$ cat src/rtl/round_seq_pkg.sv
// Shared types and constants for the round sequencer.
// Widths, last-round indices and FSM state encoding.
package round_seq_pkg;

  localparam int DATA_W        = 136;
  localparam int CNT_W         = 4;
  localparam int LAST_ROUND_M0 = 10;
  localparam int LAST_ROUND_M1 = 14;

  typedef enum logic [1:0] {
    IDLE = 2'd0,
    RUN  = 2'd1,
    DONE = 2'd2
  } state_t;

endpackage

$ cat src/rtl/round_seq_counter.sv
// Round index register with saturating compare against the last round.
// hit marks count==last; inc never advances past last.
module round_counter #(
  parameter int W = 4
) (
  input  logic         clk,
  input  logic         rst_n,
  input  logic         clr,
  input  logic         inc,
  input  logic [W-1:0] last,
  output logic         hit,
  output logic [W-1:0] count
);

  logic [W-1:0] cnt_q;

  always_ff @(posedge clk or negedge rst_n) begin
    if (!rst_n) begin
      cnt_q <= '0;
    end else if (clr) begin
      cnt_q <= '0;
    end else if (inc && !hit) begin
      cnt_q <= cnt_q + 1'b1;
    end
  end

  assign hit   = (cnt_q == last);
  assign count = cnt_q;

endmodule

$ cat src/rtl/round_seq.sv
// Iterative round sequencer: loads a word, feeds it through an external
// round selector 11 or 15 times, then hands the result downstream.
module round_seq
  import round_seq_pkg::*;
#(
  parameter int DATA_W = round_seq_pkg::DATA_W,
  parameter int CNT_W  = round_seq_pkg::CNT_W
) (
  input  logic              clk,
  input  logic              rst_n,
  input  logic              in_valid,
  output logic              in_ready,
  input  logic [DATA_W-1:0] in_data,
  input  logic              mode,
  input  logic              abort,
  output logic [DATA_W-1:0] state_q,
  input  logic [DATA_W-1:0] round_data,
  output logic [CNT_W-1:0]  counter,
  output logic              mux_flag,
  output logic              out_valid,
  input  logic              out_ready,
  output logic [DATA_W-1:0] out_data,
  output logic              busy
);

  state_t            state;
  state_t            next_state;
  logic [CNT_W-1:0]  last_q;
  logic              accept;
  logic              clr;
  logic              inc;
  logic              hit;

  assign accept = (state == IDLE) && in_valid && !abort;

  always_ff @(posedge clk or negedge rst_n) begin
    if (!rst_n) begin
      state <= IDLE;
    end else begin
      state <= next_state;
    end
  end

  always_comb begin
    next_state = state;
    if (abort) begin
      next_state = IDLE;
    end else begin
      unique case (state)
        IDLE:    if (in_valid)  next_state = RUN;
        RUN:     if (hit)       next_state = DONE;
        DONE:    if (out_ready) next_state = IDLE;
        default: next_state = IDLE;
      endcase
    end
  end

  always_comb begin
    in_ready  = (state == IDLE);
    busy      = (state != IDLE);
    out_valid = (state == DONE);
    mux_flag  = (state == RUN) && hit;
  end

  // Mode is captured only at accept so later toggles cannot shorten a run.
  always_ff @(posedge clk or negedge rst_n) begin
    if (!rst_n) begin
      last_q <= CNT_W'(LAST_ROUND_M0);
    end else if (accept) begin
      last_q <= mode ? CNT_W'(LAST_ROUND_M1)
                     : CNT_W'(LAST_ROUND_M0);
    end
  end

  always_ff @(posedge clk or negedge rst_n) begin
    if (!rst_n) begin
      state_q <= '0;
    end else if (accept) begin
      state_q <= in_data;
    end else if (state == RUN && !abort) begin
      state_q <= round_data;
    end
  end

  always_comb begin
    clr = abort || (state == IDLE) ||
          (state == DONE && out_ready);
    inc = (state == RUN) && !abort;
  end

  round_counter #(
    .W(CNT_W)
  ) u_cnt (
    .clk  (clk),
    .rst_n(rst_n),
    .clr  (clr),
    .inc  (inc),
    .last (last_q),
    .hit  (hit),
    .count(counter)
  );

  assign out_data = state_q;

endmodule

$ cat config.mk
export PLATFORM = ihp-sg13g2
export DESIGN_NAME = round_seq
export DESIGN_NICKNAME = d
export VERILOG_FILES = /design/src/rtl/round_seq_pkg.sv /design/src/rtl/round_seq_counter.sv /design/src/rtl/round_seq.sv
export SDC_FILE = /design/constraint.sdc
export NUM_CORES = 1
export LEC_CHECK = 0
export BUFFER_PORTS_ARGS = -buffer_cell sg13g2_buf_2
export CAP_MARGIN = 20
export CORE_MARGIN = 24
export CORE_UTILIZATION = 54
export CTS_BUF_LIST = sg13g2_buf_8
export CTS_CLUSTER_SIZE = 6
export DETAILED_ROUTE_END_ITERATION = 7
export MAX_ROUTING_LAYER = Metal4
export PLACE_DENSITY = 0.9
export SETUP_SLACK_MARGIN = 0.4
export SYNTH_ARGS = -nofsm -noshare
export SYNTH_HDL_FRONTEND = slang
export SYNTH_SLANG_ARGS = --single-unit
export TNS_END_PERCENT = 30
$ cat constraint.sdc
create_clock -name clk -period 1.5 [get_ports clk]
set_input_delay 0.3 -clock clk [delete_from_list [all_inputs] [get_ports clk]]
set_output_delay 0.3 -clock clk [all_outputs]
set_load 0.01 [all_outputs]
==> Implementation_results.wiki, run 1 <==
{| class="wikitable"
! Metric !! Value
|-
| Worst Hold Margin || 0.181 ns
|-
| Ratio of cells with drive above 1 in the final layout || 41.3%
|-
| Post-synthesis cell area || 18400 sq um
|-
| Most used DFF post-synth || sg13g2_dfrbpq_1
|-
| Mapped Cells || 1122
|-
| Layout fillers || 1332
|-
| Total congestion overflow after global routing || 0
|-
| Number of detailed-route iterations in the first pass || 5
|-
| Clk sink count || 143
|-
| Top-area cell type share of the netlist area || 38.0%
|-
| First-pass GRT wire length || 84500 um
|-
| WL Metal2 || 31200 um
|-
| # rows || 48
|-
| Routed length on Metal3 || 25100 um
|-
| Area fraction in compound gates after synthesis || 11.3%
|-
| Number of well taps || 0
|-
| Power density relative to cell area || 583 nW/um^2
|-
| Maximum clock rate || 793 MHz
|-
| GRT Total Usage || 19.1%
|-
| Max-Slew Margin vs Limit || 89.4%
|-
| Cts bufs inserted || 49
|-
| Static Leak || 798 nW
|-
| Total Negative Setup Slacks || 0 ns
|-
| Number of slew-limit violations in the final report || 0
|-
| Synthesized area per cell || 16.4 sq um
|-
| Number of hold violations in the final report || 0
|-
| Startpoint type of the worst setup path || flop
|-
| Max-fanout violation count || 1
|-
| Number of placed cells counting well taps || 1658
|-
| Post-detailed-routing wire length || 60500 um
|-
| Residual antenna-violating net count after detailed routing || 0
|-
| Slew @ Worst Pin || 0.265 ns
|-
| Storage cell area || 7020 sq um
|-
| Largest family of logic cells by synthesized area || simple AND/OR/NAND/NOR gates
|-
| Kind of critical path || reg -> out
|-
| Detailed-route vias per instance || 6.36
|-
| Failing checks || fanout limit
|-
| Result of the run || finished, violations left
|-
| Critical-path maximum fanout || 2
|-
| Deepest level of the CTS H-tree || 5
|-
| Routed length per placed instance || 34.6 um
|-
| Overall power of the completed layout || 14.4 mW
|-
| XOR/XNOR Fraction of Synth Area || 0.158%
|-
| Half-perimeter wire length after placement || 48100 um
|-
| Clock transition at the registers of the reported paths || 0.03 ns
|-
| Initial standard-cell utilization of the core || 55.1%
|-
| Setup violators final || 0
|-
| Most frequent cell after synthesis || sg13g2_and3_1
|-
| Min Tclk post-route || 1.26 ns
|-
| Growth of design area from synthesis to finish || 33.6%
|-
| Via count of the first global-routing pass || 10700
|-
| Cell variety after synth || 29
|-
| Flip-flop and latch count after synthesis || 143
|-
| Unrepaired setup endpoints after global routing || true
|-
| VDD IR-drop max || 0.0120 V
|-
| Simple-gate share of the synthesized area || 28.9%
|-
| CP required || 1.20 ns
|-
| Maximum cell stage delay along the critical path || 0.19 ns
|-
| Final RePlAce weighted congestion || 0.789
|-
| Sequential fraction of the synthesis area || 38.0%
|-
| Chip Width || 233 um
|-
| Clock Tree Buf Depth || 3
|-
| Final clock period utilization by the worst path || 84.0%
|-
| Port Buf Inserts || 557
|-
| Number of vias in the routed layout || 11100
|-
| Yosys warning count || 1
|-
| Core ar. || 33400 sq um
|-
| Die span in y || 233 um
|-
| Data arrival time of the critical path || 0.96 ns
|-
| Worst hold path class || in -> reg
|-
| Crit-path slowest cell || sg13g2_or3_1
|-
| Buffering stage count on the worst path with inverters included || 2
|-
| Maximum number of pins on one net before global-route repair || 17
|-
| Yosys top cell by area || sg13g2_dfrbpq_1
|-
| Number of antenna violations at the first check in global routing || 0
|-
| Final net count || 2011
|-
| Type of element capturing the critical path || primary output
|-
| Clock insertion delay at the later pin of the skew report || 0.31 ns
|-
| Master cell of the clock root buffer || sg13g2_buf_8
|-
| DRC || 0
|-
| Maximum capacitance violations || 0
|-
| Cell class contributing the biggest share of worst-path delay || simple AND/OR/NAND/NOR gates
|-
| Critical path, cell by cell || nand3b_1 > or3_1 > inv_1 > buf_2
|-
| CTS tree || done
|-
| Post-route clock skew || 0.00671 ns
|-
| Commonest cells in the synthesized netlist || sg13g2_and3_1 (268), sg13g2_dfrbpq_1 (143), sg13g2_buf_1 (141), sg13g2_inv_1 (141), sg13g2_or3_1 (135)
|-
| Number of violations reported at the end of detailed-routing iteration 0 || 1180
|-
| Number of antenna cells inserted || 0
|-
| Routed wl Metal4 || 4080 um
|-
| Top area cells in the synthesized netlist || sg13g2_dfrbpq_1 (38%), sg13g2_and3_1 (18%), sg13g2_a221oi_1 (11%)
|-
| Area used by multi-input combinational logic || 7500 sq um
|-
| Net count after synthesis || 1400
|-
| Count of placed standard cells in the final layout, fillers left out || 1746
|-
| Total die area || 54200 sq um
|-
| Number of primary I/O pins || 558
|-
| Share of synthesized area spent on multiplexers || 0.295%
|}
## cell usage in the layout (no fill, tap or decap)
| master | count |
|---|---|
| sg13g2_a21o_1 | 1 |
| sg13g2_a21oi_1 | 4 |
| sg13g2_a221oi_1 | 134 |
| sg13g2_a22oi_1 | 4 |
| sg13g2_and2_2 | 1 |
| sg13g2_and3_1 | 268 |
| sg13g2_buf_1 | 161 |
| sg13g2_buf_16 | 7 |
| sg13g2_buf_2 | 596 |
| sg13g2_buf_4 | 15 |
| sg13g2_buf_8 | 90 |
| sg13g2_dfrbpq_1 | 137 |
| sg13g2_dfrbpq_2 | 6 |
| sg13g2_inv_1 | 156 |
| sg13g2_inv_8 | 1 |
| sg13g2_mux2_1 | 3 |
| sg13g2_nand2_1 | 2 |
| sg13g2_nand2b_1 | 5 |
| sg13g2_nand2b_2 | 1 |
| sg13g2_nand3_1 | 1 |
| sg13g2_nand3b_1 | 2 |
| sg13g2_nand4_1 | 1 |
| sg13g2_nor2_1 | 1 |
| sg13g2_nor2b_1 | 3 |
| sg13g2_nor2b_2 | 3 |
| sg13g2_nor3_1 | 1 |
| sg13g2_o21ai_1 | 4 |
| sg13g2_or2_2 | 1 |
| sg13g2_or3_1 | 135 |
| sg13g2_xnor2_1 | 1 |
| sg13g2_xor2_1 | 1 |
## worst reg2reg max path, stage by stage, from the launching register on
cell and delay, ns:
sg13g2_dfrbpq_2 0.19, sg13g2_or2_2 0.17, sg13g2_inv_8 0.05, sg13g2_buf_8 0.08
sg13g2_buf_1 0.13, sg13g2_buf_8 0.11, sg13g2_buf_1 0.13, sg13g2_a221oi_1 0.10
sg13g2_or3_1 0.14
## timing repair
item                                    in CTS  in global routing
hold buffers                                 0                  0
resized for setup                           61                 78
pin swaps                                    4                 15
endpoints found under the setup margin     133                135
setup buffers                               12                 12
## kinds of logic (layout without fill, tap and decap cells)
family / after synthesis / count (layout)
simple gates: 425 / 425
mux: 3 / 3
xor+xnor: 2 / 2
buf+inv: 402 / 1026
compound gates: 147 / 147
flops: 143 / 143
## per-layer routing
layer   part of all wire, %  up-vias  GRT usage, %
Metal1                    -     5227             -
Metal2                   52     5304          35.4
Metal3                   42      575          20.3
Metal4                  6.7        0          1.20
Metal5                    0        -             -
## where the power goes
part	internal, mW	switching (mW)	total, mW
logic	1.99	1.94	3.93
registers	6.20	0.476	6.67
clock network	2.42	1.33	3.75
total	10.6	3.75	14.4
## final timing paths
path                                            start                   endpoint  slack (ns)  cells past startpoint
min in group asynchronous                       rst_n  out_data[100]$_DFFE_PN0P_        0.41                      2
max in group asynchronous                       rst_n   out_data[87]$_DFFE_PN0P_        0.67                      3
setup reg to reg                 state[0]$_DFFE_PN0P_   out_data[36]$_DFFE_PN0P_        0.29                      8
hold / removal                           in_data[104]  out_data[104]$_DFFE_PN0P_        0.18                      3
setup / recovery           u_cnt.count[0]$_DFFE_PN0P_                   mux_flag        0.24                      4
hold reg to reg                 last_q[2]$_DFFE_PN0P_      last_q[2]$_DFFE_PN0P_        0.33                      1
## final cells by class
class / instances / area share [%]
Timing Repair Buffer: 820 / 32.8
Multi-Input combinational cell: 577 / 30.5
Sequential cell: 143 / 28.5
Clock buffer: 49 / 4.70
Inverter: 142 / 3.19
Clock inverter: 15 / 0.332
## flip-flops by register name, indices dropped and copies added, names as in the netlist
name	count
out_data	136
u_cnt.count	4
state	2
last_q	1
## stage by stage
step	area [sq um]	util (%)	setup slack, ns
after CTS	24000	71.7	0.239
after floorplan	18400	-	0.483
after global placement	22300	66.7	0.228
after global routing	24600	73.6	0.191
after detailed placement	22300	66.7	0.187
final	24600	73.6	0.240
(Power assumes the default switching activity.)
==> run 2: changes to the inputs <==
--- a/config.mk
+++ b/config.mk
@@ -5,15 +5,16 @@
 export SDC_FILE = /design/constraint.sdc
 export NUM_CORES = 1
 export LEC_CHECK = 0
+export ABC_AREA = 1
 export BUFFER_PORTS_ARGS = -buffer_cell sg13g2_buf_2
 export CAP_MARGIN = 20
 export CORE_MARGIN = 24
-export CORE_UTILIZATION = 54
+export CORE_UTILIZATION = 44
 export CTS_BUF_LIST = sg13g2_buf_8
 export CTS_CLUSTER_SIZE = 6
 export DETAILED_ROUTE_END_ITERATION = 7
 export MAX_ROUTING_LAYER = Metal4
-export PLACE_DENSITY = 0.9
+export PLACE_DENSITY = 0.84
 export SETUP_SLACK_MARGIN = 0.4
 export SYNTH_ARGS = -nofsm -noshare
 export SYNTH_HDL_FRONTEND = slang
==> constraint.sdc (replaced) <==
create_clock -name clk -period 1.25 [get_ports clk]
set_input_delay 0.25 -clock clk [delete_from_list [all_inputs] [get_ports clk]]
set_output_delay 0.25 -clock clk [all_outputs]
set_load 0.01 [all_outputs]
==> run 2 against run 1 <==
- the flow still finishes with violations (fanout limit)
- sequential power increased by 22%
- critical path depth rose by 6
- final area decreased by 13%
- critical path type is now reg -> reg
==> Implementation_results.wiki, run 2 <==
{| class="wikitable"
! Metric !! Value
|-
| Data arrival time of the critical path || 1.32 ns (was 0.96 ns)
|-
| VDD IR-drop max || 0.0160 V (was 0.0120 V)
|-
| Growth of design area from synthesis to finish || 69.9% (was 33.6%)
|-
| Combinational fraction of design power || 25.8% (was 27.4%)
|-
| Number of primary I/O pins || 558 (unchanged)
|-
| Commonest cells in the synthesized netlist || sg13g2_nand2_1 (284), sg13g2_dfrbpq_1 (143), sg13g2_buf_1 (139), sg13g2_a22oi_1 (134), sg13g2_buf_2 (22) (was sg13g2_and3_1 (268), sg13g2_dfrbpq_1 (143), sg13g2_buf_1 (141), sg13g2_inv_1 (141), sg13g2_or3_1 (135))
|-
| Flip-flop count of the largest register, all copies and words added || 136 (unchanged)
|-
| Post-detailed-routing wire length || 55100 um (was 60500 um)
|-
| Port Buf Inserts || 557 (unchanged)
|-
| Unrepaired setup endpoints after global routing || true (unchanged)
|-
| Final clock period utilization by the worst path || 91.1%
|-
| Setup slack, reg-to-reg || 0.11 ns (was 0.29 ns)
|-
| Static Leak || 702 nW (was 798 nW)
|-
| Slew @ Worst Pin || 0.243 ns (was 0.265 ns)
|-
| Cell variety after synth || 22 (was 29)
|-
| Total congestion overflow after global routing || 0 (unchanged)
|-
| Maximum number of pins on one net before global-route repair || 17 (unchanged)
|-
| Crit-path slowest cell || sg13g2_dfrbpq_2 (was sg13g2_or3_1)
|-
| Final WS setup || 0.111 ns (was 0.240 ns)
|-
| Mapped Cells || 790 (was 1122)
|-
| CP required || 1.43 ns (was 1.20 ns)
|-
| Critical-path maximum fanout || 3 (was 2)
|-
| Sequential fraction of the synthesis area || 55.5% (was 38.0%)
|-
| Yosys top cell by area || sg13g2_dfrbpq_1 (unchanged)
|-
| Most frequent cell after synthesis || sg13g2_nand2_1 (was sg13g2_and3_1)
|-
| Final net count || 1644 (was 2011)
|-
| Worst hold path class || in -> reg (unchanged)
|-
| Worst r2r dst || out_data[104]$_DFFE_PN0P_ (was out_data[36]$_DFFE_PN0P_)
|-
| Maximum clock rate || 878 MHz
|-
| Critical path origin || state[1]$_DFFE_PN0P_ (was u_cnt.count[0]$_DFFE_PN0P_)
|-
| Total die area || 47300 sq um (was 54200 sq um)
|-
| Final RePlAce weighted congestion || 0.825 (was 0.789)
|-
| Post-route clock skew || 0.00367 ns (was 0.00671 ns)
|-
| # rows || 44 (was 48)
|-
| Number of antenna cells inserted || 0 (unchanged)
|-
| Clock insertion delay at the later pin of the skew report || 0.30 ns (was 0.31 ns)
|-
| Core ar. || 28200 sq um (was 33400 sq um)
|-
| Most used DFF post-synth || sg13g2_dfrbpq_1 (unchanged)
|-
| Setup violators final || 0 (unchanged)
|-
| Yosys warning count || 1 (unchanged)
|-
| Number of violations reported at the end of detailed-routing iteration 0 || 634 (was 1180)
|-
| Power share of the clock group || 26.4% (was 26.1%)
|-
| Layout Cell Area excl Fill || 21500 sq um (was 24600 sq um)
|-
| First-pass GRT wire length || 73600 um (was 84500 um)
|-
| Register share of total power || 47.8% (was 46.5%)
|-
| Clock Tree Buf Depth || 3 (unchanged)
|-
| Worst Hold Path Cells || 3 (unchanged)
|-
| Maximum capacitance violations || 0 (unchanged)
|-
| Hold Startpoint || round_data[104] (was in_data[104])
|-
| Critical path, cell by cell || nor2_2 > nand3_1 > inv_4 > buf_2 > buf_2 > buf_1 > buf_1 > buf_1 > a21oi_1 > a21oi_1 (was nand3b_1 > or3_1 > inv_1 > buf_2)
|-
| Master cell of the clock root buffer || sg13g2_buf_8 (unchanged)
|-
| Residual antenna-violating net count after detailed routing || 0 (unchanged)
|-
| Most frequent cells in the layout || sg13g2_buf_2 (568), sg13g2_nand2_2 (171), sg13g2_dfrbpq_1 (136) (was sg13g2_buf_2 (596), sg13g2_and3_1 (268), sg13g2_buf_1 (161))
|-
| Number of well taps || 0 (unchanged)
|-
| Min Tclk post-route || 1.14 ns
|-
| Half-perimeter wire length after placement || 39700 um (was 48100 um)
|-
| Maximum cell stage delay along the critical path || 0.21 ns (was 0.19 ns)
|-
| Origin of the critical flop-to-flop path || state[1]$_DFFE_PN0P_ (was state[0]$_DFFE_PN0P_)
|-
| Via count of the first global-routing pass || 8174 (was 10700)
|-
| Net count after synthesis || 1068 (was 1400)
|-
| Synthesized area per cell || 16.0 sq um (was 16.4 sq um)
|-
| Reg2reg path depth || 10 (was 8)
|-
| Result of the run || finished, violations left (unchanged)
|-
| Total Negative Setup Slacks || 0 ns (unchanged)
|-
| Die span in y || 217 um (was 233 um)
|-
| Number of slew-limit violations in the final report || 0 (unchanged)
|-
| Top-area cell type share of the netlist area || 55.5% (was 38.0%)
|-
| Deepest level of the CTS H-tree || 5 (unchanged)
|-
| Number of antenna violations at the first check in global routing || 0 (unchanged)
|-
| Number of vias in the routed layout || 8369 (was 11100)
|-
| Top area cells in the synthesized netlist || sg13g2_dfrbpq_1 (55%), sg13g2_nand2_1 (16%), sg13g2_a22oi_1 (12%) (was sg13g2_dfrbpq_1 (38%), sg13g2_and3_1 (18%), sg13g2_a221oi_1 (11%))
|-
| Flip-flop and latch count after synthesis || 143 (unchanged)
|-
| Worst setup slack before clock tree synthesis || 0.0738 ns (was 0.187 ns)
|-
| Max-fanout violation count || 1 (unchanged)
|-
| Ratio of cells with drive above 1 in the final layout || 65.3% (was 41.3%)
|-
| Routed length per placed instance || 40.0 um (was 34.6 um)
|-
| CTS tree || done (unchanged)
|-
| Crit-path most repeated cell || sg13g2_buf_1
|-
| Number of detailed-route iterations in the first pass || 5 (unchanged)
|-
| Detailed-route vias per instance || 6.07 (was 6.36)
|-
| Chip Width || 217 um (was 233 um)
|-
| Cell internal pwr || 12.6 mW (was 10.6 mW)
|-
| Post-synthesis cell area || 12600 sq um (was 18400 sq um)
|-
| Failing checks || fanout limit (unchanged)
|-
| Clock transition at the registers of the reported paths || 0.03 ns (about the same)
|-
| Cts bufs inserted || 49 (unchanged)
|-
| Endpoint of the worst hold-timing path || out_data[104]$_DFFE_PN0P_ (unchanged)
|-
| Startpoint type of the worst setup path || flop (unchanged)
|-
| Initial standard-cell utilization of the core || 44.8% (was 55.1%)
|-
| Storage cell area || 7020 sq um (about the same)
|-
| Reported net switching power || 4.42 mW (was 3.75 mW)
|-
| Net Sw Frac || 25.9% (was 26.1%)
|-
| Power density relative to cell area || 794 nW/um^2 (was 583 nW/um^2)
|-
| DRC || 0 (unchanged)
|-
| Max-Slew Margin vs Limit || 90.3% (was 89.4%)
|-
| Cell area after placement || 17300 sq um (was 22300 sq um)
|-
| Area used by multi-input combinational logic || 4520 sq um (was 7500 sq um)
|-
| Number of hold violations in the final report || 0 (unchanged)
|-
| Type of element capturing the critical path || flop (was primary output)
|-
| GRT Total Usage || 19.8% (was 19.1%)
|-
| Layout fillers || 1019 (was 1332)
|-
| Clk sink count || 143 (unchanged)
|-
| Commonest non-fill, non-tap cell in the layout || sg13g2_buf_2 (unchanged)
|-
| Kind of critical path || reg -> reg (was reg -> out)
|}
-- run 2: changes by cell type in the layout (fill, tap and decap cells not counted), moves of 130 or more --
cell | previous run | this run
sg13g2_and3_1 | 268 | 0
sg13g2_nand2_2 | 0 | 171
sg13g2_inv_1 | 156 | 17
sg13g2_or3_1 | 135 | 0
sg13g2_a221oi_1 | 134 | 0
sg13g2_a22oi_1 | 4 | 134
-- run 2: cell type report --
class	count	share of cell area, %
Inverter	7	0.271
Clock inverter	15	0.380
Clock buffer	49	5.39
Timing Repair Buffer	709	40.2
Sequential cell	143	32.7
Multi-Input combinational cell	456	21.0
-- run 2: power by group through the flow --
stage | clock [mW] | sequential [mW] | combinational (mW)
finish | 4.50 | 8.14 | 4.39
global route | 4.69 | 8.20 | 4.60
CTS | 4.42 | 8.08 | 4.07
detailed placement | 0 | 8.03 | 3.40
global placement | 0 | 8.02 | 3.34
floorplan | 0 | 7.99 | 1.39
-- run 2: logic make-up (layout without fill, tap and decap cells) --
kind of cell    Yosys count  count (layout)  share of synthesized area (%)
flops                   143             143                           55.5
xor+xnor                  3               3                          0.345
simple gates            314             314                           18.5
mux                       1               1                          0.144
compound gates          138             138                           11.8
buf+inv                 191             780                           13.8
-- run 2: worst max-delay path by stage --
stage,endpoint,slack (ns),depth (start not counted)
finish,out_data[104]$_DFFE_PN0P_,0.11,10
global route,out_data[104]$_DFFE_PN0P_,0.07,10
CTS,mux_flag,0.13,4
detailed placement,out_data[17]$_DFFE_PN0P_,0.07,9
global placement,out_data[111]$_DFFE_PN0P_,0.11,9
floorplan,out_data[45]$_DFFE_PN0P_,0.28,10
-- run 2: timing repair --
item                                    in CTS  in global routing
hold buffers                                 0                  0
hold endpoints to repair                     0                  0
endpoints found under the setup margin     423                423
setup buffers                               29                 16
gates resized for setup                    259                 87
pin swaps                                   21                 30
-- run 2: metrics by stage --
step / hold slack (ns) / instances / power (mW) / util (%)
6_report: 0.123 / 1379 / 17.0 / 76.2
5_1_grt: 0.0954 / 1379 / 17.5 / 76.2
4_1_cts: 0.105 / 1363 / 16.6 / 73.8
3_5_place_dp: 0.296 / 1270 / 11.4 / 61.4
3_3_place_gp: 0.291 / 1270 / 11.4 / 61.4
2_1_floorplan: 0.303 / 790 / 9.38 / -
-- run 2: metal layers --
| layer | track usage (%) | wire length (um) |
|---|---|---|
| Metal2 | 37.9 | 29700 |
| Metal3 | 20.5 | 22200 |
| Metal4 | 0.767 | 3240 |
| Metal5 | - | 0 |
-- run 2: critical path, delay by kind of cell (launching register included) --
family	cells	cell delay, ns
DFF	1	0.21
AOI/OAI and AO/OA	2	0.11
and+or+nand+nor	2	0.25
buffers and inverters	6	0.47
==> run 3: changes to the inputs <==
--- a/config.mk
+++ b/config.mk
@@ -8,6 +8,7 @@
 export ABC_AREA = 1
 export BUFFER_PORTS_ARGS = -buffer_cell sg13g2_buf_2
 export CAP_MARGIN = 20
+export CORE_ASPECT_RATIO = 0.7
 export CORE_MARGIN = 24
 export CORE_UTILIZATION = 44
 export CTS_BUF_LIST = sg13g2_buf_8
==> constraint.sdc (replaced) <==
create_clock -name clk -period 1.3 [get_ports clk]
set_input_delay 0.26 -clock clk [delete_from_list [all_inputs] [get_ports clk]]
set_output_delay 0.26 -clock clk [all_outputs]
set_load 0.01 [all_outputs]
==> run 3 against run 2 <==
- the run still ends with fanout limit unresolved
- cell count decreased by 0.73%
- final area is 1.9% lower
- sequential cell count is the same
- critical path type unchanged
- clock power shrank 3%
- global-route usage shrank 1.4 points
- critical path depth down 1
- register-to-register slack is essentially flat
- largest cell class unchanged
- sequential power down 4.1%
- critical endpoint is now out_data[3]$_DFFE_PN0P_
- non-clock buffer count down 10
- highest routed layer unchanged
- setup slack better by 0.0045 ns
- count of clock-buffer cells in the layout is the same
==> Implementation_results.wiki, run 3 (synthesized netlist as in run 2, its figures left out) <==
{| class="wikitable"
! Metric !! Value
|-
| Number of well taps || 0 (unchanged)
|-
| Failing checks || fanout limit (unchanged)
|-
| Register share of total power || 47.6% (was 47.8%)
|-
| Number of violations reported at the end of detailed-routing iteration 0 || 938 (was 634)
|-
| Maximum number of pins on one net before global-route repair || 17 (unchanged)
|-
| First-pass GRT wire length || 69800 um (was 73600 um)
|-
| Growth of design area from synthesis to finish || 66.7% (was 69.9%)
|-
| Clock insertion delay at the later pin of the skew report || 0.30 ns (about the same)
|-
| Max-Slew Margin vs Limit || 87.9% (was 90.3%)
|-
| Hold Startpoint || in_data[107] (was round_data[104])
|-
| Maximum clock rate || 844 MHz (was 878 MHz)
|-
| CTS tree || done (unchanged)
|-
| Via count of the first global-routing pass || 8040 (was 8174)
|-
| Total die area || 47500 sq um (was 47300 sq um)
|-
| Clock Tree Buf Depth || 3 (unchanged)
|-
| Type of element capturing the critical path || flop (unchanged)
|-
| Number of antenna cells inserted || 0 (unchanged)
|-
| Origin of the critical flop-to-flop path || state[1]$_DFFE_PN0P_ (unchanged)
|-
| Min Tclk post-route || 1.18 ns (was 1.14 ns)
|-
| Setup violators final || 0 (unchanged)
|-
| Crit-path slowest cell || sg13g2_dfrbpq_2 (unchanged)
|-
| Worst hold path class || in -> reg (unchanged)
|-
| Final RePlAce weighted congestion || 0.820 (was 0.825)
|-
| Power share of the clock group || 26.6% (was 26.4%)
|-
| Cell class contributing the biggest share of worst-path delay || buffers and inverters (unchanged)
|-
| Startpoint type of the worst setup path || flop (unchanged)
|-
| Worst r2r dst || out_data[3]$_DFFE_PN0P_ (was out_data[104]$_DFFE_PN0P_)
|-
| Combinational fraction of design power || 25.9% (was 25.8%)
|-
| Critical path origin || state[1]$_DFFE_PN0P_ (unchanged)
|-
| Final clock period utilization by the worst path || 91.1% (about the same)
|-
| Setup slack, reg-to-reg || 0.12 ns (was 0.11 ns)
|-
| Total Negative Setup Slacks || 0 ns (unchanged)
|-
| Deepest level of the CTS H-tree || 5 (unchanged)
|-
| Maximum cell stage delay along the critical path || 0.20 ns (was 0.21 ns)
|-
| Number of antenna violations at the first check in global routing || 0 (unchanged)
|-
| Flip-flop count of the largest register, all copies and words added || 136 (unchanged)
|-
| Post-detailed-routing wire length || 55600 um (was 55100 um)
|-
| Critical path, cell by cell || nor2_2 > nand3_1 > inv_4 > buf_2 > buf_8 > buf_16 > buf_4 > a22oi_1 > nand2_1 (was nor2_2 > nand3_1 > inv_4 > buf_2 > buf_2 > buf_1 > buf_1 > buf_1 > a21oi_1 > a21oi_1)
|-
| Chip Width || 251 um (was 217 um)
|-
| Clock transition at the registers of the reported paths || 0.03 ns (about the same)
|-
| Layout fillers || 1012 (was 1019)
|-
| Number of detailed-route iterations in the first pass || 5 (unchanged)
|-
| Worst Hold Margin || 0.148 ns (was 0.123 ns)
|-
| Critical-path maximum fanout || 8 (was 3)
|-
| Unrepaired setup endpoints after global routing || true (unchanged)
|-
| Initial standard-cell utilization of the core || 45.9% (was 44.8%)
|-
| Port Buf Inserts || 557 (unchanged)
|-
| # rows || 36 (was 44)
|-
| Max-fanout violation count || 1 (unchanged)
|-
| Number of slew-limit violations in the final report || 0 (unchanged)
|-
| Worst Hold Path Cells || 3 (unchanged)
|-
| Reg2reg path depth || 9 (was 10)
|-
| DRC || 0 (unchanged)
|-
| Die span in y || 190 um (was 217 um)
|-
| Total congestion overflow after global routing || 0 (unchanged)
|-
| Cts bufs inserted || 49 (unchanged)
|-
| Clk sink count || 143 (unchanged)
|-
| Master cell of the clock root buffer || sg13g2_buf_8 (unchanged)
|-
| Reported net switching power || 4.30 mW (was 4.42 mW)
|-
| Half-perimeter wire length after placement || 39300 um (was 39700 um)
|-
| Ratio of cells with drive above 1 in the final layout || 67.2% (was 65.3%)
|-
| Detailed-route vias per instance || 6.09 (was 6.07)
|-
| Buffering stage count on the worst path with inverters included || 5 (was 6)
|-
| Residual antenna-violating net count after detailed routing || 0 (unchanged)
|-
| Endpoint of the worst hold-timing path || out_data[107]$_DFFE_PN0P_ (was out_data[104]$_DFFE_PN0P_)
|-
| Core ar. || 27500 sq um (was 28200 sq um)
|-
| Routed length per placed instance || 40.6 um (was 40.0 um)
|-
| VDD IR-drop max || 0.0224 V (was 0.0160 V)
|-
| GRT Total Usage || 18.4% (was 19.8%)
|-
| Static Leak || 662 nW (was 702 nW)
|-
| Net Sw Frac || 26.2% (was 25.9%)
|-
| Post-route clock skew || 0.0102 ns (was 0.00367 ns)
|-
| CP required || 1.48 ns (was 1.43 ns)
|-
| Power density relative to cell area || 779 nW/um^2 (was 794 nW/um^2)
|-
| Final net count || 1634 (was 1644)
|-
| Number of hold violations in the final report || 0 (unchanged)
|-
| Maximum capacitance violations || 0 (unchanged)
|-
| Most frequent cells in the layout || sg13g2_buf_2 (583), sg13g2_nand2_2 (194), sg13g2_dfrbpq_1 (136) (was sg13g2_buf_2 (568), sg13g2_nand2_2 (171), sg13g2_dfrbpq_1 (136))
|-
| Number of vias in the routed layout || 8343 (was 8369)
|-
| Number of primary I/O pins || 558 (unchanged)
|-
| Data arrival time of the critical path || 1.36 ns (was 1.32 ns)
|-
| Cell internal pwr || 12.1 mW (was 12.6 mW)
|-
| Commonest non-fill, non-tap cell in the layout || sg13g2_buf_2 (unchanged)
|-
| Slew @ Worst Pin || 0.304 ns (was 0.243 ns)
|-
| Result of the run || finished, violations left (unchanged)
|-
| Kind of critical path || reg -> reg (unchanged)
|}
## run 3: cell types whose count changed in the layout (fill, tap and decap cells not counted), sizes merged
cell / delta
buf: -10
## run 3: worst max path at each step
stage / end / slack [ns] / cells past startpoint
after global routing: out_data[70]$_DFFE_PN0P_ / 0.04 / 10
after floorplan: out_data[45]$_DFFE_PN0P_ / 0.33 / 10
final: out_data[3]$_DFFE_PN0P_ / 0.12 / 9
after global placement: out_data[55]$_DFFE_PN0P_ / 0.10 / 9
after detailed placement: out_data[100]$_DFFE_PN0P_ / 0.02 / 8
after CTS: mux_flag / 0.19 / 6
## run 3: worst reg2reg max path, stage by stage, from the launching register on
cell and delay, ns:
sg13g2_dfrbpq_2 0.20, sg13g2_nor2_2 0.08, sg13g2_nand3_1 0.18, sg13g2_inv_4 0.09
sg13g2_buf_2 0.10, sg13g2_buf_8 0.07, sg13g2_buf_16 0.08, sg13g2_buf_4 0.11
sg13g2_a22oi_1 0.08, sg13g2_nand2_1 0.08
## run 3: area by class of cell
class	instances	area [sq um]	area share [%]
repair buffers	699	8120	38.6
clock buffers	49	1160	5.49
flip-flops and latches	143	7020	33.3
inverters	7	63.5	0.302
clock inverters	15	81.6	0.388
multi-input cells	456	4610	21.9
## run 3: stage by stage
stage	area [sq um]	worst slack (ns)	total power, mW	util [%]	instances
2_1_floorplan	12600	0.330	9.02	-	790
3_3_place_gp	17200	0.103	10.8	62.4	1279
3_5_place_dp	17200	0.0164	10.9	62.4	1279
4_1_cts	19700	0.192	15.6	71.7	1361
5_1_grt	21100	0.0393	16.9	76.6	1369
6_report	21100	0.116	16.4	76.6	1369
## run 3: layer usage
layer	routed length, um	GRT usage (%)
Metal2	28600	33.4
Metal3	23400	20.7
Metal4	3630	0.525
Metal5	0	-
## run 3: power groups by stage
stage / Clock, mW / Combinational (mW) / Sequential [mW]
2_1_floorplan: 0 / 1.34 / 7.68
3_3_place_gp: 0 / 3.17 / 7.67
3_5_place_dp: 0 / 3.24 / 7.69
4_1_cts: 4.26 / 3.64 / 7.70
5_1_grt: 4.56 / 4.44 / 7.88
6_report: 4.36 / 4.24 / 7.81
## run 3: repair_timing
item | in CTS | in global routing
setup endpoints to repair | 192 | 394
resized for setup | 166 | 205
setup buffers | 18 | 8
hold buffers | 0 | 0
pin swaps | 12 | 12
